==> src/rtl/rv_pkg.sv <==
// Shared RV32 encoding constants for the instruction packer: opcodes, format codes,
// immediate ranges and the decoded-field bundle type.
package rv_pkg;

    localparam logic [6:0] OP_R = 7'b0110011;
    localparam logic [6:0] OP_I = 7'b0010011;
    localparam logic [6:0] OP_S = 7'b0100011;
    localparam logic [6:0] OP_B = 7'b1100011;

    typedef enum logic [1:0] {
        FMT_R = 2'd0,
        FMT_I = 2'd1,
        FMT_S = 2'd2,
        FMT_B = 2'd3
    } fmt_e;

    // I/S carry a 12-bit signed immediate; B carries a 13-bit even byte offset.
    localparam int IMM12_MIN = -2048;
    localparam int IMM12_MAX = 2047;
    localparam int IMM13_MIN = -4096;
    localparam int IMM13_MAX = 4094;

    typedef struct packed {
        fmt_e        fmt;
        logic [4:0]  rd;
        logic [4:0]  rs1;
        logic [4:0]  rs2;
        logic [2:0]  funct3;
        logic [6:0]  funct7;
        logic [31:0] imm;
    } fields_t;

endpackage

==> src/rtl/instr_packer_if.sv <==
// Loader-side field bundle handshake plus instruction-memory write port of the packer.
interface instr_packer_if;

    logic        in_valid_i;
    logic        in_ready_o;
    logic [1:0]  fmt_i;
    logic [4:0]  rd_i;
    logic [4:0]  rs1_i;
    logic [4:0]  rs2_i;
    logic [2:0]  funct3_i;
    logic [6:0]  funct7_i;
    logic [31:0] imm_i;

    logic        mem_we_o;
    logic        mem_ready_i;
    logic [31:0] mem_addr_o;
    logic [31:0] mem_data_o;

    modport slave (
        input  in_valid_i, fmt_i, rd_i, rs1_i, rs2_i, funct3_i, funct7_i, imm_i, mem_ready_i,
        output in_ready_o, mem_we_o, mem_addr_o, mem_data_o
    );

    modport master (
        output in_valid_i, fmt_i, rd_i, rs1_i, rs2_i, funct3_i, funct7_i, imm_i, mem_ready_i,
        input  in_ready_o, mem_we_o, mem_addr_o, mem_data_o
    );

endinterface

==> src/rtl/instr_pack_comb.sv <==
// Pure combinational RV32 R/I/S/B encoder with immediate range check.
// o_ok low means the bundle must be rejected; o_word is then meaningless.
module instr_pack_comb
    import rv_pkg::*;
(
    input  fields_t     i_fields,
    output logic [31:0] o_word,
    output logic        o_ok
);

    logic signed [31:0] w_imm;
    logic               w_in12;
    logic               w_in13;

    assign w_imm  = signed'(i_fields.imm);
    assign w_in12 = (w_imm >= IMM12_MIN) && (w_imm <= IMM12_MAX);
    assign w_in13 = (w_imm >= IMM13_MIN) && (w_imm <= IMM13_MAX);

    // NOTE: every output gets a default before the case so no path can infer a latch.
    always_comb begin
        o_word = '0;
        o_ok   = 1'b1;
        case (i_fields.fmt)
            FMT_R: begin
                o_word = {i_fields.funct7, i_fields.rs2, i_fields.rs1,
                          i_fields.funct3, i_fields.rd, OP_R};
            end
            FMT_I: begin
                o_word = {i_fields.imm[11:0], i_fields.rs1,
                          i_fields.funct3, i_fields.rd, OP_I};
                o_ok   = w_in12;
            end
            FMT_S: begin
                o_word = {i_fields.imm[11:5], i_fields.rs2, i_fields.rs1,
                          i_fields.funct3, i_fields.imm[4:0], OP_S};
                o_ok   = w_in12;
            end
            FMT_B: begin
                o_word = {i_fields.imm[12], i_fields.imm[10:5], i_fields.rs2, i_fields.rs1,
                          i_fields.funct3, i_fields.imm[4:1], i_fields.imm[11], OP_B};
                o_ok   = w_in13 && !i_fields.imm[0];
            end
            default: ;
        endcase
    end

endmodule

==> src/rtl/instr_packer.sv <==
// Packs decoded field bundles into RV32 words and streams them into instruction memory
// through a single output register; out-of-range immediates are dropped and counted.
module instr_packer
    import rv_pkg::*;
#(
    parameter int          DEPTH     = 256,
    parameter logic [31:0] BASE_ADDR = 32'h0,
    parameter int          CNT_W     = 8
) (
    input  logic              clk_i,
    input  logic              rst_i,
    input  logic              clear_i,
    instr_packer_if.slave     bus,
    output logic              err_o,
    output logic [CNT_W-1:0]  err_cnt_o,
    output logic              full_o
);

    localparam int             WC_W    = $clog2(DEPTH) + 1;
    localparam logic [WC_W-1:0] WC_FULL = WC_W'(DEPTH);
    localparam logic [WC_W-1:0] WC_LAST = WC_W'(DEPTH - 1);

    fields_t           w_fields;
    logic [31:0]       w_word;
    logic              w_ok;
    logic              w_accept;
    logic              w_done;
    logic              w_last;

    logic              r_we;
    logic [31:0]       r_addr;
    logic [31:0]       r_data;
    logic              r_err;
    logic [CNT_W-1:0]  r_err_cnt;
    logic [WC_W-1:0]   r_count;

    assign w_fields = '{
        fmt:    fmt_e'(bus.fmt_i),
        rd:     bus.rd_i,
        rs1:    bus.rs1_i,
        rs2:    bus.rs2_i,
        funct3: bus.funct3_i,
        funct7: bus.funct7_i,
        imm:    bus.imm_i
    };

    instr_pack_comb u_pack (
        .i_fields (w_fields),
        .o_word   (w_word),
        .o_ok     (w_ok)
    );

    assign full_o = (r_count == WC_FULL);
    assign w_done = r_we && bus.mem_ready_i;
    assign w_last = (r_count == WC_LAST);

    // While the final word is completing, a new bundle would be word DEPTH+1, so hold it off.
    assign bus.in_ready_o = !full_o && (!r_we || (bus.mem_ready_i && !w_last));
    assign w_accept       = bus.in_valid_i && bus.in_ready_o;

    // NOTE: sequential state uses non-blocking assignments so every register sees pre-edge values.
    always_ff @(posedge clk_i) begin
        if (rst_i || clear_i) begin
            r_we      <= 1'b0;
            r_addr    <= BASE_ADDR;
            r_data    <= '0;
            r_err     <= 1'b0;
            r_err_cnt <= '0;
            r_count   <= '0;
        end else begin
            r_we  <= (w_accept && w_ok) || (r_we && !bus.mem_ready_i);
            r_err <= w_accept && !w_ok;
            if (w_accept && w_ok) begin
                r_data <= w_word;
            end
            if (w_done) begin
                r_addr  <= r_addr + 32'd4;
                r_count <= r_count + WC_W'(1);
            end
            if (w_accept && !w_ok && (r_err_cnt != '1)) begin
                r_err_cnt <= r_err_cnt + CNT_W'(1);
            end
        end
    end

    assign bus.mem_we_o   = r_we;
    assign bus.mem_addr_o = r_addr;
    assign bus.mem_data_o = r_data;
    assign err_o          = r_err;
    assign err_cnt_o      = r_err_cnt;

endmodule

==> src/flat_wrapper.sv <==
// flat-port wrapper written by rule: the top's interface ports become plain ports
module instr_packer_flat import rv_pkg::*;
#(
    parameter int          DEPTH     = 256,
    parameter logic [31:0] BASE_ADDR = 32'h0,
    parameter int          CNT_W     = 8
)
  (clk_i, rst_i, clear_i, err_o, err_cnt_o, full_o, bus_in_valid_i, bus_fmt_i, bus_rd_i, bus_rs1_i, bus_rs2_i, bus_funct3_i, bus_funct7_i, bus_imm_i, bus_mem_ready_i, bus_in_ready_o, bus_mem_we_o, bus_mem_addr_o, bus_mem_data_o);
  instr_packer_if bus_i ();
  input  logic clk_i;
  input  logic rst_i;
  input  logic clear_i;
  output logic err_o;
  output logic [CNT_W-1:0] err_cnt_o;
  output logic full_o;
  input wire logic [$bits(bus_i.in_valid_i)-1:0] bus_in_valid_i;
  input wire logic [$bits(bus_i.fmt_i)-1:0] bus_fmt_i;
  input wire logic [$bits(bus_i.rd_i)-1:0] bus_rd_i;
  input wire logic [$bits(bus_i.rs1_i)-1:0] bus_rs1_i;
  input wire logic [$bits(bus_i.rs2_i)-1:0] bus_rs2_i;
  input wire logic [$bits(bus_i.funct3_i)-1:0] bus_funct3_i;
  input wire logic [$bits(bus_i.funct7_i)-1:0] bus_funct7_i;
  input wire logic [$bits(bus_i.imm_i)-1:0] bus_imm_i;
  input wire logic [$bits(bus_i.mem_ready_i)-1:0] bus_mem_ready_i;
  output wire logic [$bits(bus_i.in_ready_o)-1:0] bus_in_ready_o;
  output wire logic [$bits(bus_i.mem_we_o)-1:0] bus_mem_we_o;
  output wire logic [$bits(bus_i.mem_addr_o)-1:0] bus_mem_addr_o;
  output wire logic [$bits(bus_i.mem_data_o)-1:0] bus_mem_data_o;
  assign bus_i.in_valid_i = bus_in_valid_i;
  assign bus_i.fmt_i = bus_fmt_i;
  assign bus_i.rd_i = bus_rd_i;
  assign bus_i.rs1_i = bus_rs1_i;
  assign bus_i.rs2_i = bus_rs2_i;
  assign bus_i.funct3_i = bus_funct3_i;
  assign bus_i.funct7_i = bus_funct7_i;
  assign bus_i.imm_i = bus_imm_i;
  assign bus_i.mem_ready_i = bus_mem_ready_i;
  assign bus_in_ready_o = bus_i.in_ready_o;
  assign bus_mem_we_o = bus_i.mem_we_o;
  assign bus_mem_addr_o = bus_i.mem_addr_o;
  assign bus_mem_data_o = bus_i.mem_data_o;
  instr_packer #(.DEPTH(DEPTH), .BASE_ADDR(BASE_ADDR), .CNT_W(CNT_W)) u_core (.clk_i(clk_i), .rst_i(rst_i), .clear_i(clear_i), .bus(bus_i), .err_o(err_o), .err_cnt_o(err_cnt_o), .full_o(full_o));
endmodule
==> config.mk <==
export PLATFORM = ihp-sg13g2
export DESIGN_NAME = instr_packer_flat
export DESIGN_NICKNAME = d
export VERILOG_FILES = /design/src/rtl/rv_pkg.sv /design/src/rtl/instr_packer_if.sv /design/src/rtl/instr_pack_comb.sv /design/src/rtl/instr_packer.sv /design/src/flat_wrapper.sv
export SDC_FILE = /design/constraint.sdc
export NUM_CORES = 1
export LEC_CHECK = 0
export BUFFER_PORTS_ARGS = -buffer_cell sg13g2_buf_2
export CORE_ASPECT_RATIO = 1.5
export CORE_UTILIZATION = 53
export CTS_CLUSTER_DIAMETER = 200
export DETAILED_ROUTE_END_ITERATION = 8
export PLACE_DENSITY = 0.92
export SYNTH_ARGS = -nofsm -noshare
export SYNTH_HDL_FRONTEND = slang
export SYNTH_HIERARCHICAL = 1
export SYNTH_SLANG_ARGS = --single-unit
==> constraint.sdc <==
create_clock -name clk_i -period 1.9 [get_ports clk_i]
set_input_delay 0.38 -clock clk_i [delete_from_list [all_inputs] [get_ports clk_i]]
set_output_delay 0.38 -clock clk_i [all_outputs]
set_load 0.05 [all_outputs]
==> ihp-sg13g2_excerpts/config.mk <==
# From ihp-sg13g2/config.mk (excerpt)
# A value set with ?= is a default, which the design's own settings replace.
export DONT_USE_CELLS += \
sg13g2_lgcp_1 \
sg13g2_sighold \
sg13g2_slgcp_1 \
sg13g2_dfrbp_2
export CORE_MARGIN ?= 17.5
export PLACE_DENSITY ?= 0.65
export MIN_ROUTING_LAYER    ?= Metal2
export MAX_ROUTING_LAYER    ?= Metal5
==> ihp-sg13g2_excerpts/tech.lef <==
# From ihp-sg13g2/lef/sg13g2_tech.lef (excerpt)
LAYER Metal2
  TYPE ROUTING ;
  DIRECTION VERTICAL ;
  PITCH 0.48 ;
  WIDTH 0.20 ;
END Metal2
LAYER Metal3
  TYPE ROUTING ;
  DIRECTION HORIZONTAL ;
  PITCH 0.42 ;
  WIDTH 0.20 ;
END Metal3
LAYER Metal4
  TYPE ROUTING ;
  DIRECTION VERTICAL ;
  PITCH 0.48 ;
  WIDTH 0.20 ;
END Metal4
LAYER Metal5
  TYPE ROUTING ;
  DIRECTION HORIZONTAL ;
  PITCH 0.42 ;
  WIDTH 0.20 ;
END Metal5
# From ihp-sg13g2/lef/sg13g2_stdcell.lef (excerpt)
SITE CoreSite
  CLASS CORE ;
  SIZE 0.48 BY 3.78 ;
END CoreSite
==> ihp-sg13g2_excerpts/setRC.tcl <==
# From ihp-sg13g2/setRC.tcl (excerpt)
# kohm/um and pF/um, for estimates until the routed wires are extracted.
set_layer_rc -layer Metal2 -resistance 2.53519E-03 -capacitance 1.69121E-04
set_layer_rc -layer Metal3 -resistance 1.54329E-03 -capacitance 1.82832E-04
set_layer_rc -layer Metal4 -resistance 6.31424E-04 -capacitance 1.66454E-04
set_layer_rc -layer Metal5 -resistance 6.84051E-04 -capacitance 8.57431E-05
set_wire_rc -signal -resistance 2.07259E-03 -capacitance 1.73072E-04
set_wire_rc -clock -resistance 2.48603E-03 -capacitance 1.44812E-04
==> ihp-sg13g2_excerpts/cells.lib <==
/* Excerpt of the cell library that the flow read, with its values unchanged. It holds, for a
   selection of cell families, the type with the most total area after synthesis of the first run.
   Some cells of the worst setup path after layout of the first run are included. Delay tables are
   given for some arcs of that path, cut to the rows and columns near its slews and loads. Further
   tables are examples, with their first few index points only. Everything else is left out. */
/* ihp-sg13g2/lib/sg13g2_stdcell_typ_1p20V_25C.lib */
library (sg13g2_stdcell_typ_1p20V_25C) {
  delay_model : table_lookup;
  capacitive_load_unit (1,pf);
  leakage_power_unit : "1pW";
  time_unit : "1ns";
  voltage_unit : "1V";
  nom_temperature : 25;
  nom_voltage : 1.2;
  operating_conditions (sg13g2_stdcell_typ_1p20V_25C) {
    process : 1;
    temperature : 25;
    voltage : 1.2;
  }
  lu_table_template (TIMING_DELAY_7x7ds1) {
    variable_1 : input_net_transition;
    variable_2 : total_output_net_capacitance;
  }
  power_lut_template (passive_POWER_7x1ds1) {
    variable_1 : input_transition_time;
  }
  cell (sg13g2_buf_2) {
    area : 9.072;
    pin (X) {
      direction : "output";
      function : "A";
      timing () {
        related_pin : "A";
        timing_sense : positive_unate;
        timing_type : combinational;
        cell_fall (TIMING_DELAY_7x7ds1) {
          index_1 ("0.0966, 0.174");
          index_2 ("0.0468, 0.078");
          values ( \
            "0.160149, 0.195372", \
            "0.185907, 0.221283" \
          );
        }
      }
    }
    pin (A) {
      direction : "input";
      capacitance : 0.00261926;
    }
  }
  cell (sg13g2_dfrbpq_1) {
    area : 48.9888;
    cell_leakage_power : 510.516;
    pin (Q) {
      direction : "output";
      function : "IQ";
    }
    pin (CLK) {
      direction : "input";
      capacitance : 0.00276968;
      internal_power () {
        rise_power (passive_POWER_7x1ds1) {
          index_1 ("0.0186, 0.0966, 0.174");
          values ( \
            "0.0110468, 0.0106605, 0.0106869" \
          );
        }
      }
    }
    pin (D) {
      direction : "input";
      capacitance : 0.00141962;
    }
    pin (RESET_B) {
      direction : "input";
      capacitance : 0.00508666;
    }
    ff (IQ,IQN) {
      clear : "RESET_B'";
      clocked_on : "CLK";
      next_state : "D";
    }
  }
  cell (sg13g2_inv_1) {
    area : 5.4432;
    pin (Y) {
      direction : "output";
      function : "!(A)";
      timing () {
        related_pin : "A";
        timing_sense : negative_unate;
        timing_type : combinational;
        cell_rise (TIMING_DELAY_7x7ds1) {
          index_1 ("0.0966, 0.174, 0.3294");
          index_2 ("0.001, 0.0234");
          values ( \
            "0.0398334, 0.127379", \
            "0.0494593, 0.16103", \
            "0.06145, 0.213087" \
          );
        }
      }
    }
    pin (A) {
      direction : "input";
      capacitance : 0.00286745;
    }
  }
  cell (sg13g2_nand2_1) {
    area : 7.2576;
    cell_leakage_power : 81.2456;
    pin (Y) {
      direction : "output";
      function : "!(A*B)";
    }
    pin (A) {
      direction : "input";
      capacitance : 0.00288593;
    }
    pin (B) {
      direction : "input";
      capacitance : 0.00297812;
    }
  }
  cell (sg13g2_nand4_1) {
    area : 10.8864;
    pin (Y) {
      direction : "output";
      function : "!(A*B*C*D)";
      timing () {
        related_pin : "B";
        timing_sense : negative_unate;
        timing_type : combinational;
        cell_fall (TIMING_DELAY_7x7ds1) {
          index_1 ("0.0966, 0.174, 0.3294, 0.6408");
          index_2 ("0.001, 0.0234, 0.039");
          values ( \
            "0.0971045, 0.281225, 0.404159", \
            "0.115536, 0.311595, 0.435433", \
            "0.142168, 0.366828, 0.495835", \
            "0.179651, 0.458491, 0.602686" \
          );
        }
      }
    }
    pin (A) {
      direction : "input";
      capacitance : 0.00287103;
    }
    pin (B) {
      direction : "input";
      capacitance : 0.00301034;
    }
    pin (C) {
      direction : "input";
      capacitance : 0.00302907;
    }
    pin (D) {
      direction : "input";
      capacitance : 0.00299934;
    }
  }
  cell (sg13g2_nor3_1) {
    area : 9.072;
    pin (Y) {
      direction : "output";
      function : "!(A+B+C)";
      timing () {
        related_pin : "A";
        timing_sense : negative_unate;
        timing_type : combinational;
        cell_fall (TIMING_DELAY_7x7ds1) {
          index_1 ("0.0966, 0.174, 0.3294");
          index_2 ("0.001, 0.0234");
          values ( \
            "0.0590057, 0.125673", \
            "0.0774816, 0.161785", \
            "0.102843, 0.216692" \
          );
        }
      }
    }
    pin (A) {
      direction : "input";
      capacitance : 0.00301098;
    }
    pin (B) {
      direction : "input";
      capacitance : 0.00302226;
    }
    pin (C) {
      direction : "input";
      capacitance : 0.00289876;
    }
  }
  cell (sg13g2_xor2_1) {
    area : 14.5152;
    cell_leakage_power : 184.817;
    pin (X) {
      direction : "output";
      function : "(A^B)";
    }
    pin (A) {
      direction : "input";
      capacitance : 0.00574527;
    }
    pin (B) {
      direction : "input";
      capacitance : 0.00513561;
    }
  }
}
Word-level counts from Yosys, hierarchy flattened --
Cells that the tools add are included.
Cells by class: add/subtract/negate cells 3, $lt $le $gt $ge 4, equal/unequal tests 6, mux-type cells 2, reduce and logical (&&, ||, !) cells 22
Operators with widths (number):
- one-hot mux 32 bit (4 select lines) | 1
- adder 32 x 3 -> 32 bit (second input constant) | 1
- greater-or-equal comparator 32 x 12 -> 1 bit (second input constant) | 1
- greater-or-equal comparator 32 x 13 -> 1 bit (second input constant) | 1
- less-or-equal comparator 32 x 12 -> 1 bit (second input constant) | 1
- less-or-equal comparator 32 x 13 -> 1 bit (second input constant) | 1
- logical AND 1 bit | 11
- adder 9 x 1 -> 9 bit (second input constant) | 1
- equality test 9 x 8 -> 1 bit (second input constant) | 1
- equality test 9 bit (second input constant) | 1
- adder 8 x 1 -> 8 bit (second input constant) | 1
- != test 8 bit (second input constant) | 1
- logical NOT 1 bit | 6
- equality test 2 bit (second input constant) | 2
- logical OR 1 bit | 3
- equality test 2 x 1 -> 1 bit (second input constant) | 1
- logical NOT 2 bit | 1
- one-hot mux 1 bit (2 select lines) | 1
- OR reduction 2 bit | 1
Word-level totals: flip-flop bits (word level) 83, output and inout bits 76, word-level logic and storage cells 43

Longest topological paths before layout --
Gate-level depths: netlist of the first run.
word-level depth 8, depth in mapped cells 10, depth with buffers taken out 9

Hierarchy --
Netlist of the first run, hierarchy kept.
Modules (own cells, without submodules):
- instr_packer | instances 1, cells each 399, area an instance 6961.9 sq um
- instr_pack_comb | instances 1, cells each 63, area an instance 751.2 sq um

Worst setup path after synthesis of the first run --
OpenSTA, ideal clock, no wires.
path type input port to flip-flop, start point input port bus_imm_i[29], end point register u_core.r_data[27], in the netlist u_core/bus.mem_data_o[27], data arrival time 1523 ps, slack 251 ps, stages 10, buffers on the path 2, cell sequence nor4_2 > and2_1 > nand4_1 > a221oi_1 > and2_1 > and4_1 > buf_1 > buf_1 > nand2_1 > a21oi_1
On the way: word-level cells in the longest chain between the ends 5, elaborated cells on any way between the ends 9
Ends and longest elaborated chain:
- start: declaration | line flat_wrapper.sv:23 | input wire logic [$bits(bus_i.imm_i)-1:0] bus_imm_i;
- greater-or-equal comparator 32 x 13 -> 1 bit / less-or-equal comparator 32 x 13 -> 1 bit (equally long branches) | line instr_pack_comb.sv:17 | assign w_in13 = (w_imm >= IMM13_MIN) && (w_imm <= IMM13_MAX);
- logical AND 1 bit | line instr_pack_comb.sv:17
- logical AND 1 bit | line instr_pack_comb.sv:41 | o_ok = w_in13 && !i_fields.imm[0];
- one-hot mux 1 bit (2 select lines) * | line instr_pack_comb.sv:23 | case (i_fields.fmt)
- via u_core.w_ok | line instr_packer.sv:25 | logic w_ok;
- logical AND 1 bit * | line instr_packer.sv:73 | if (w_accept && w_ok) begin
- end signal: assignment | line instr_packer.sv:74 | r_data <= w_word;
- end: declaration | line instr_packer.sv:32 | logic [31:0] r_data;
The timed path passes the listed nets; every way through them passes the cells marked *. A chain may end at the register's enable or synchronous reset.

Worst setup path after layout of the first run --
start point register u_core.r_count[0], end point output port bus_in_ready_o
On the way: word-level cells in the longest chain between the ends 5, elaborated cells on any way between the ends 7
Ends and longest elaborated chain:
- start: declaration | line instr_packer.sv:35 | logic [WC_W-1:0] r_count;
- start signal: assignment | line instr_packer.sv:78 | r_count <= r_count + WC_W'(1);
- equality test 9 x 8 -> 1 bit | line instr_packer.sv:55 | assign w_last = (r_count == WC_LAST);
- logical NOT 1 bit | line instr_packer.sv:58 | assign bus.in_ready_o = !full_o && (!r_we || (bus.mem_ready_i && !w_last));
- logical AND 1 bit | line instr_packer.sv:58
- logical OR 1 bit | line instr_packer.sv:58
- logical AND 1 bit * | line instr_packer.sv:58
- end: declaration | line flat_wrapper.sv:25 | output wire logic [$bits(bus_i.in_ready_o)-1:0] bus_in_ready_o;
Every way passes the cells marked *; elsewhere a longest branch is shown, timed or not.

Use of the excerpt's cells after synthesis of the first run --
Instances and area:
- dfrbpq_1 | number 81, total area 3968.1 sq um
- nand2_1 | number 79, total area 573.4 sq um
- xor2_1 | number 29, total area 420.9 sq um
- nand4_1 | number 22, total area 239.5 sq um
- nor3_1 | number 6, total area 54.4 sq um
- inv_1 | number 6, total area 32.7 sq um
- buf_2 | number 1, total area 9.1 sq um
- other types (25) | number 238, total area 2415.0 sq um
- all cells | number 462, total area 7713.0 sq um

Slew, load and delay along the final worst setup path of the first run --
Extracted parasitics: loads include the wires, and delays are computed at the effective capacitance, not at the whole load.
Start of the path: path type flip-flop to output port, clock arrival at the launching flip-flop 0.2930 ns
Arcs:
- dfrbpq_1 | timing arc CLK to Q, edge in and out rise to fall, wire delay to the input 0.0000 ns, input slew 0.0280 ns, load capacitance 0.0276 pF, cell delay 0.2226 ns, arrival at the output 0.5156 ns
- nor4_1 | timing arc A to Y, edge in and out fall to rise, wire delay to the input 0.0005 ns, input slew 0.0902 ns, load capacitance 0.0081 pF, cell delay 0.2237 ns, arrival at the output 0.7398 ns
- nand4_1 | timing arc B to Y, edge in and out rise to fall, wire delay to the input 0.0001 ns, input slew 0.1934 ns, load capacitance 0.0109 pF, cell delay 0.2072 ns, arrival at the output 0.9472 ns
- inv_1 | timing arc A to Y, edge in and out fall to rise, wire delay to the input 0.0001 ns, input slew 0.1648 ns, load capacitance 0.0187 pF, cell delay 0.1342 ns, arrival at the output 1.0815 ns
- nor3_1 | timing arc A to Y, edge in and out rise to fall, wire delay to the input 0.0001 ns, input slew 0.1139 ns, load capacitance 0.0203 pF, cell delay 0.1238 ns, arrival at the output 1.2054 ns
- buf_2 | timing arc A to X, edge in and out fall to fall, wire delay to the input 0.0003 ns, input slew 0.1299 ns, load capacitance 0.0530 pF, cell delay 0.1777 ns, arrival at the output 1.3834 ns
At the end point: data arrival time 1.3841 ns, required time 1.5200 ns, slack 0.1359 ns

==> out/qor.txt, run 1 <==
total number of yosys warnings: 5
count of placed standard cells including taps: 681
most common cell after layout, fill and taps aside: buf_2
endpoint required time on the critical path: 1.52 ns
cell area after layout: 10300 µm²
drt wl/cell: 23.5 µm
floorplan core area: 14100 µm²
number of buffers inserted for hold repair after clock tree synthesis: 0
pin count of the biggest net entering global routing: 17
unique cell type count in the Yosys netlist: 32
non-filler instance count after layout: 714
Register-to-Register Setup Slack: 0.40 ns
antenna diode count: 0
transition time at the pin with the least slew margin: 0.370 ns
number of tapcells: 0
Setup CP Type: register to primary output
critical path startpoint category: register
final-stage net count: 765
violations in the final reports: fanout limit
portion of synthesized cell area occupied by the leading cell type: 0.514
CTS Root Buffer Type: buf_8
status: complete, but fails checks
total length of routed wires: 16.8 mm
hpwl dp: 13.9 mm
DRT Pass-1 Iters: 6
pre-CTS WS: -0.0123 ns
area growth from synthesis to layout: 34.1%
post-DR vias/cell: 5.50
crit path cell chain: nor4_1, nand4_1, inv_1, nor3_1, buf_2
count of max-cap constraint violations: 0
worst endpoint data arrival time: 1.38 ns
final count of negative-setup-slack endpoints: 0
total design power: 4.37 mW
global router's overall resource usage: 0.0952
1st-iter DRT viols: 343
post-synth top area cell: dfrbpq_1
most instantiated flip-flop cell in the synthesis netlist: dfrbpq_1
initial antenna violation count: 0
later-pin clock latency in the skew report: 0.29 ns
CP max-delay cell: dfrbpq_1
CTS-repair resized insts: 0
sequential area share after synthesis: 0.514
DRC: 0
final critical-path setup slack: 0.136 ns
number of max-slew violations in the final report: 0
die outline width: 134 µm
longest individual stage delay on the worst path: 0.22 ns
class of the tightest hold or removal check: input pin to register
total clock sinks: 81
count of buffers from port buffering: 137
mapped cell area: 7710 µm²
antenna-violating nets left: 0
minimum clock period: 1.76 ns
number of buffers on the longest clock path: 2
post-synthesis area per instance: 16.7 µm²
cell area after placement: 9510 µm²
first-pass GRT wire length: 25.9 mm
Peak VDD IR: 6.24 mV
area of the die: 24400 µm²
starting density of the core: 0.548
die height: 183 µm
top area cells in the synthesized netlist: dfrbpq_1, nand2_1, xor2_1, a21oi_1, nor2_1
worst rel slew slack: 0.853
leakage component of the power: 305 nW
register clock-pin slew on the reported worst setup and hold paths: 0.03 ns
Via Count: 3924
setup repair after global routing missed its margin: no
CTS tree: done
Boundary Pins: 140
most frequent cells in the layout: buf_2, tiehi, dfrbpq_1
number of instances in the synthesized netlist: 462
number of H-tree levels: 4
vias in the first global route: 3844
Critical Path Fanout Max: 6
CP bufs+invs: 2
pwr/cell area: 423 nW/µm²
Final Cycle Share: 0.928
share of post-route cells with drive strength above 1: 0.228
kind of end point of the critical path: primary output
final RePlAce weighted congestion: 0.619
hold violation count in the final report: 0
total congestion overflow after global routing: 0
flops & latches, synth: 81
max-fanout violation count: 1
dominant delay contributor by cell family on the critical path: simple AND/OR/NAND/NOR gates
clock buffer count from CTS: 17
Clock Skew: 0.00564 ns
maximum operating frequency: 567 MHz
placement row count: 38
[through the flow]
stage / setup TNS (ns) / util / hold slack (ns)
after floorplan: 0 / - / 0.309
after global placement: 0 / 0.676 / 0.287
after detailed placement: -0.0239 / 0.676 / 0.289
after CTS: 0 / 0.735 / 0.244
after global routing: 0 / 0.735 / 0.248
final: 0 / 0.735 / 0.262
[layer usage]
layer | GRT usage | up-vias | routed length [µm]
Metal1 | - | 2031 | -
Metal2 | 0.268 | 1740 | 9570
Metal3 | 0.124 | 151 | 6250
Metal4 | 0.00588 | 2 | 922
Metal5 | 0 | - | 20
[tightest hold or removal path, cell delays in order]
cell and delay [ns]:
buf_2 0.06, nand2_1 0.03, a21oi_1 0.05
[flip-flops by register name, indices dropped and copies added (netlist names)]
register,cells
u_core/bus.mem_data_o,32
u_core/bus.mem_addr_o,30
u_core/r_count,9
u_core/err_cnt_o,8
u_core/bus.mem_we_o,1
u_core/err_o,1
[layout make-up]
class                   instances  area, µm²
inverters                       6       32.7
clock buffers                  17        749
fillers                       596       3720
multi-input cells             333       3340
clock inverters                15       81.6
tie cells                      87        631
repair buffers                175       1540
flip-flops and latches         81       3970
[final timing paths]
| kind | start | cells past startpoint | endpoint |
|---|---|---|---|
| worst min-delay path | bus_funct3_i[2] | 3 | u_core/bus.mem_data_o[14] |
| worst max register to register | u_core/bus.mem_we_o | 7 | u_core/bus.mem_addr_o[26] |
| worst min register to register | u_core/bus.mem_data_o[24] | 2 | u_core/bus.mem_data_o[24] |
| worst max-delay path | u_core/r_count[0] | 5 | bus_in_ready_o |
[power by group]
part	total (mW)	internal (mW)	switching [mW]
registers	2.33	2.32	0.00489
clock network	1.84	1.28	0.557
logic	0.204	0.0809	0.123
total	4.37	3.68	0.686
[what timing repair did]
action | CTS | global route
cloned | 0 | 0
pin swaps | 1 | 1
endpoints found under the setup margin | 1 | 1
hold endpoints to repair | 0 | 0
setup buffers | 0 | 1
[cell families after synthesis]
group,count (synthesis),synth area share
simple gates,223,0.254
other cells,4,0.00376
xor+xnor,37,0.0696
compound gates,54,0.0647
mux,19,0.0447
buf+inv,44,0.0485
flops,81,0.514
[Yosys cell counts (6+ instances only)]
cell type	number
inv_1	6
nand4_1	22
nor3_1	6
and2_1	11
nor2_1	49
mux2_1	19
nand2_1	79
xnor2_1	8
a21oi_1	46
nand3_1	20
and4_1	6
buf_1	32
dfrbpq_1	81
o21ai_1	6
xor2_1	29
(Power assumes the default switching activity.)
==> run 2: changes to the inputs <==
--- a/config.mk
+++ b/config.mk
@@ -6,4 +6,5 @@
 export NUM_CORES = 1
 export LEC_CHECK = 0
+export ABC_CLOCK_PERIOD_IN_PS = 1900
 export BUFFER_PORTS_ARGS = -buffer_cell sg13g2_buf_2
 export CORE_ASPECT_RATIO = 1.5
==> constraint.sdc (replaced) <==
create_clock -name clk_i -period 1.9 [get_ports clk_i]
set_input_delay 0.38 -clock clk_i [delete_from_list [all_inputs] [get_ports clk_i]]
set_output_delay 0.38 -clock clk_i [all_outputs]
set_load 0.1 [all_outputs]
==> run 2 against run 1 <==
The run still ends with fanout limit unresolved; power grew 0.89%; sequential cell count is the same; sequential share of layout area shrank 0.15 points; combinational power grew 12%; critical path depth shrank 1; fmax grew 1.1%; first-iteration DRC count shrank 29%.
==> out/qor.txt, run 2 (synthesized netlist as in run 1, its figures left out) <==
maximum operating frequency: 573 MHz (+1.1%)
CTS tree: done
critical path startpoint category: register
share of post-route cells with drive strength above 1: 0.235 (+0.00635)
vias in the first global route: 3939 (+2.5%)
kind of end point of the critical path: primary output
DRT Pass-1 Iters: 4 (-2)
Critical Path Fanout Max: 6 (unchanged)
count of placed standard cells including taps: 683 (+0.29%)
CTS-repair resized insts: 0 (unchanged)
initial antenna violation count: 0 (unchanged)
non-filler instance count after layout: 716 (+0.28%)
hpwl dp: 13.8 mm (-0.15%)
clock buffer count from CTS: 17 (unchanged)
pin count of the biggest net entering global routing: 17 (unchanged)
number of max-slew violations in the final report: 0 (unchanged)
die height: 183 µm (unchanged)
CTS Root Buffer Type: buf_8
final-stage net count: 767 (+0.26%)
launch point of the worst reg-to-reg path: u_core/bus.mem_addr_o[5]
setup repair after global routing missed its margin: no
startpoint of the lowest-slack hold path: bus_rs1_i[2]
transition time at the pin with the least slew margin: 0.337 ns (-0.0331 ns)
floorplan core area: 14100 µm² (unchanged)
multi-input combinational cell area: 3350 µm² (+0.22%)
starting density of the core: 0.548 (unchanged)
Via Count: 3893 (-0.79%)
later-pin clock latency in the skew report: 0.29 ns (about the same)
worst rel slew slack: 0.866 (+0.0132)
count of max-cap constraint violations: 0 (unchanged)
hold violation count in the final report: 0 (unchanged)
terminating pin of the worst hold path: u_core/bus.mem_data_o[17]
area of the die: 24400 µm² (unchanged)
antenna-violating nets left: 0 (unchanged)
global router's overall resource usage: 0.0984 (+0.00320)
leakage component of the power: 298 nW (-2.1%)
setup tns final: 0 ns (unchanged)
class of the tightest hold or removal check: input pin to register
worst hold margin: 0.259 ns (-0.00292 ns)
Clock Skew: 0.00562 ns (-0.0000157 ns)
grt peak-use layer: Metal2
register clock-pin slew on the reported worst setup and hold paths: 0.03 ns (about the same)
Register-to-Register Path Depth: 6 (-1)
minimum clock period: 1.74 ns (-0.0198 ns)
most common cell after layout, fill and taps aside: buf_2
crit path cell chain: nand4_1, nor4_1, nor3_2, buf_2
Setup CP Type: register to primary output
Register-to-Register Setup Slack: 0.43 ns (+0.03 ns)
die outline width: 134 µm (unchanged)
endpoint of the worst-slack reg-to-reg timing path: u_core/bus.mem_addr_o[26]
status: complete, but fails checks
count of buffers from port buffering: 137 (unchanged)
worst hold stages: 3 (unchanged)
Largest register FFs: 32 (unchanged)
global routing usage on Metal4: 0.00341 (-0.00247)
post-DR vias/cell: 5.44 (-1.1%)
placement row count: 38 (unchanged)
number of buffers inserted for hold repair after clock tree synthesis: 0 (unchanged)
most frequent cells in the layout: buf_2, tiehi, dfrbpq_1
Sequential Area: 3970 µm² (unchanged)
violations in the final reports: fanout limit
final count of negative-setup-slack endpoints: 0 (unchanged)
worst endpoint data arrival time: 1.36 ns (-0.02 ns)
cell area after layout: 10400 µm² (+0.40%)
number of buffers on the longest clock path: 2 (unchanged)
Peak VDD IR: 3.87 mV (-38%)
drt wl/cell: 23.9 µm (+2.0%)
Metal2 Resource Use GR: 0.276 (+0.00835)
first-pass GRT wire length: 26.8 mm (+3.5%)
pwr/cell area: 425 nW/µm² (+0.48%)
Boundary Pins: 140 (unchanged)
total clock sinks: 81 (unchanged)
final critical-path setup slack: 0.156 ns (+0.0198 ns)
1st-iter DRT viols: 245 (-29%)
cell area after placement: 9550 µm² (+0.44%)
endpoint required time on the critical path: 1.52 ns (about the same)
Global Route Metal3 Usage: 0.131 (+0.00675)
number of tapcells: 0 (unchanged)
longest individual stage delay on the worst path: 0.30 ns (+0.08 ns)
total congestion overflow after global routing: 0 (unchanged)
antenna diode count: 0 (unchanged)
CP max-delay cell: nor4_1
Final Cycle Share: 0.918 (-0.0104)
final RePlAce weighted congestion: 0.603 (-2.7%)
# fillers: 633 (+6.2%)
DRC: 0 (unchanged)
max-fanout violation count: 1 (unchanged)
area growth from synthesis to layout: 34.7%
pre-CTS WS: 0.0359 ns (+0.0482 ns)
total length of routed wires: 17.1 mm (+2.3%)
number of H-tree levels: 4 (unchanged)
==> run 2: changes by cell type in the layout (fill, tap and decap cells not counted) <==
cell    delta
nor3_2     +1
buf_4      +5
buf_1      -2
buf_8      -1
nor3_1     -1
==> run 2: what timing repair did <==
item,4_1_cts,5_1_grt
setup buffers,0,1
hold endpoints to repair,0,0
setup endpoints to repair,0,2
==> run 2: how the worst max path moves through the flow <==
stage | startpoint | end | slack, ns | cells after the start
detailed placement | bus_imm_i[12] | u_core/bus.mem_data_o[26] | 0.04 | 10
CTS | u_core/r_count[0] | bus_in_ready_o | 0.009 | 5
floorplan | u_core/r_count[0] | u_core/err_cnt_o[6] | 0.17 | 6
finish | u_core/bus.mem_we_o | bus_in_ready_o | 0.16 | 4
global route | u_core/bus.mem_we_o | bus_in_ready_o | 0.02 | 4
global placement | bus_imm_i[31] | u_core/bus.mem_data_o[5] | 0.11 | 10
==> run 2: metrics by stage <==
stage                      util  total power, mW
after global routing      0.738             4.52
final                     0.738             4.41
after CTS                 0.738             4.43
after detailed placement  0.679             2.57
after floorplan               -             2.49
after global placement    0.679             2.56
==> run 2: cell type report <==
type,count,area share
clock inverters,15,0.00786
repair buffers,177,0.151
clock buffers,17,0.0722
multi-input cells,333,0.323
inverters,6,0.00314
tie cells,87,0.0608
flip-flops and latches,81,0.382
==> run 2: routing by layer <==
metal / vias to the layer above / wire [µm]
Metal1: 2037 / -
Metal2: 1735 / 10000
Metal4: 0 / 702
Metal5: - / 0
Metal3: 121 / 6400
==> run 2: worst max-delay path: cells and delay by family, from the launching register on <==
family        cells  cell delay (ns)
flops             1             0.26
buf+inv           1             0.22
simple gates      3             0.60
==> run 2: power breakdown <==
group	total [mW]	switching, mW	internal (mW)
logic	0.229	0.145	0.0834
registers	2.33	0.00498	2.32
clock network	1.85	0.571	1.28
total	4.41	0.722	3.69
==> run 3: changes to the inputs <==
REMOVE_ABC_BUFFERS = 1   (was default)
==> run 3 against run 2 <==
The flow still finishes with violations (fanout limit); clock skew is 0.0019 ns lower; global-route usage fell by 0.054 points; clock power hardly changed; count of clock-buffer cells in the layout unchanged; fmax up 2.1%; first-iteration DRC count up 13%; final cell count shrank 0.28%; via count is 0.28% higher; worst setup slack improved by 0.036 ns; critical path type unchanged.
==> out/qor.txt, run 3 (synthesized netlist as in run 1, its figures left out) <==
Boundary Pins: 140 (unchanged)
CTS tree: done
class of the tightest hold or removal check: input pin to register
Via Count: 3904 (+0.28%)
setup repair after global routing missed its margin: no
critical path startpoint category: register
kind of end point of the critical path: primary output
most common cell after layout, fill and taps aside: buf_2
endpoint of the worst-slack reg-to-reg timing path: u_core/bus.mem_addr_o[24]
final RePlAce weighted congestion: 0.631 (+4.6%)
max-fanout violation count: 1 (unchanged)
floorplan core area: 14100 µm² (unchanged)
antenna-violating nets left: 0 (unchanged)
number of H-tree levels: 4 (unchanged)
antenna diode count: 0 (unchanged)
starting density of the core: 0.548 (unchanged)
total length of routed wires: 17.1 mm (-0.35%)
DRT Pass-1 Iters: 4 (unchanged)
register clock-pin slew on the reported worst setup and hold paths: 0.03 ns (about the same)
net load switching power: 710 µW (-1.6%)
hold violation count in the final report: 0 (unchanged)
total congestion overflow after global routing: 0 (unchanged)
worst rel slew slack: 0.861 (-0.00499)
later-pin clock latency in the skew report: 0.29 ns (about the same)
final-stage net count: 765 (-0.26%)
count of buffers from port buffering: 137 (unchanged)
total clock sinks: 81 (unchanged)
die height: 183 µm (unchanged)
Register-to-Register Setup Slack: 0.34 ns (-0.09 ns)
sequential share of power: 0.529 (about the same)
clock buffer count from CTS: 17 (unchanged)
initial antenna violation count: 0 (unchanged)
vias in the first global route: 3941 (+0.051%)
count of max-cap constraint violations: 0 (unchanged)
fraction of power consumed by the clock network: 0.419 (about the same)
worst endpoint data arrival time: 1.33 ns (-0.03 ns)
Power Internal: 3.69 mW (about the same)
net switching share of the total power: 0.162 (-0.00214)
first-pass GRT wire length: 26.5 mm (-0.92%)
area growth from synthesis to layout: 34.2%
violations in the final reports: fanout limit
pin count of the biggest net entering global routing: 17 (unchanged)
hpwl dp: 13.8 mm (-0.57%)
global router's overall resource usage: 0.0979 (-0.000540)
status: complete, but fails checks
1st-iter DRT viols: 278 (+13%)
most frequent cells in the layout: buf_2, tiehi, dfrbpq_1
startpoint of the lowest-slack hold path: bus_funct3_i[0]
CTS Root Buffer Type: buf_8
area of the die: 24400 µm² (unchanged)
drt wl/cell: 23.9 µm (about the same)
Largest register FFs: 32 (unchanged)
Register-to-Register Path Depth: 6 (unchanged)
terminating pin of the worst hold path: u_core/bus.mem_data_o[12]
worst hold margin: 0.261 ns (+0.00265 ns)
endpoint required time on the critical path: 1.52 ns (about the same)
Peak VDD IR: 5.07 mV (+31%)
worst hold stages: 3 (unchanged)
share of post-route cells with drive strength above 1: 0.232 (-0.00214)
non-filler instance count after layout: 714 (-0.28%)
number of tapcells: 0 (unchanged)
die outline width: 134 µm (unchanged)
number of max-slew violations in the final report: 0 (unchanged)
launch point of the worst reg-to-reg path: u_core/bus.mem_we_o
DRC: 0 (unchanged)
minimum clock period: 1.71 ns (-0.0361 ns)
placement row count: 38 (unchanged)
Critical Path Fanout Max: 6 (unchanged)
post-DR vias/cell: 5.47 (+0.56%)
Clock Skew: 0.00373 ns (-0.00189 ns)
transition time at the pin with the least slew margin: 0.349 ns (+0.0125 ns)
proportion of power drawn by combinational gates: 0.051 (about the same)
Final Cycle Share: 0.899 (-0.0190)
final count of negative-setup-slack endpoints: 0 (unchanged)
Setup CP Type: register to primary output
leakage component of the power: 303 nW (+1.7%)
maximum operating frequency: 585 MHz (+2.1%)
count of placed standard cells including taps: 681 (-0.29%)
pwr/cell area: 425 nW/µm² (about the same)
number of buffers on the longest clock path: 2 (unchanged)
## run 3: timing repair
action                     4_1_cts  5_1_grt
setup endpoints to repair        0        1
resized for setup                0        1
setup buffers                    0        1
hold buffers                     0        0
## run 3: cell type report
class	count	area [µm²]
inverter	6	32.7
sequential	81	3970
clock buffer	17	749
timing repair buffer	175	1530
multi-input combinational	333	3350
tie	87	631
clock inverter	15	81.6
fill	610	3720
## run 3: routing by layer
| metal | routed length [µm] | vias up | track usage |
|---|---|---|---|
| Metal5 | 0 | - | 0 |
| Metal4 | 759 | 0 | 0.00133 |
| Metal3 | 6630 | 146 | 0.134 |
| Metal2 | 9700 | 1731 | 0.273 |
| Metal1 | - | 2027 | - |
## run 3: power by group through the flow
| stage | logic, mW | registers [mW] | clock network (mW) |
|---|---|---|---|
| 6_report | 0.226 | 2.33 | 1.84 |
| 5_1_grt | 0.245 | 2.33 | 1.94 |
| 4_1_cts | 0.221 | 2.33 | 1.87 |
| 3_5_place_dp | 0.220 | 2.35 | 0 |
| 3_3_place_gp | 0.213 | 2.35 | 0 |
| 2_1_floorplan | 0.0902 | 2.38 | 0 |
## run 3: worst max-delay path: stages, from the launching register on
cell and delay, ns:
dfrbpq_1 0.23, nor4_1 0.19, nand4_1 0.16, inv_1 0.12
nor3_1 0.11, buf_2 0.22
## run 3: worst max path at each step
| stage | startpoint | end | slack (ns) | cells past startpoint |
|---|---|---|---|---|
| 6_report | u_core/r_count[0] | bus_in_ready_o | 0.19 | 5 |
| 5_1_grt | u_core/bus.mem_we_o | bus_in_ready_o | 0.08 | 4 |
| 4_1_cts | u_core/r_count[0] | bus_in_ready_o | 0.05 | 5 |
| 3_5_place_dp | bus_imm_i[12] | u_core/bus.mem_data_o[19] | 0.007 | 11 |
| 3_3_place_gp | bus_imm_i[12] | u_core/bus.mem_data_o[19] | 0.10 | 11 |
| 2_1_floorplan | u_core/r_count[0] | u_core/err_cnt_o[6] | -0.41 | 6 |
## run 3: through the flow
step	cell area, µm²	setup slack [ns]	power (mW)	TNS, ns	util
3_3_place_gp	9500	0.101	2.56	0	0.675
6_report	10300	0.192	4.40	0	0.736
2_1_floorplan	7970	-0.415	2.47	-11.66	-
4_1_cts	10300	0.0543	4.42	0	0.735
5_1_grt	10300	0.0819	4.51	0	0.736
3_5_place_dp	9500	0.00676	2.57	0	0.675
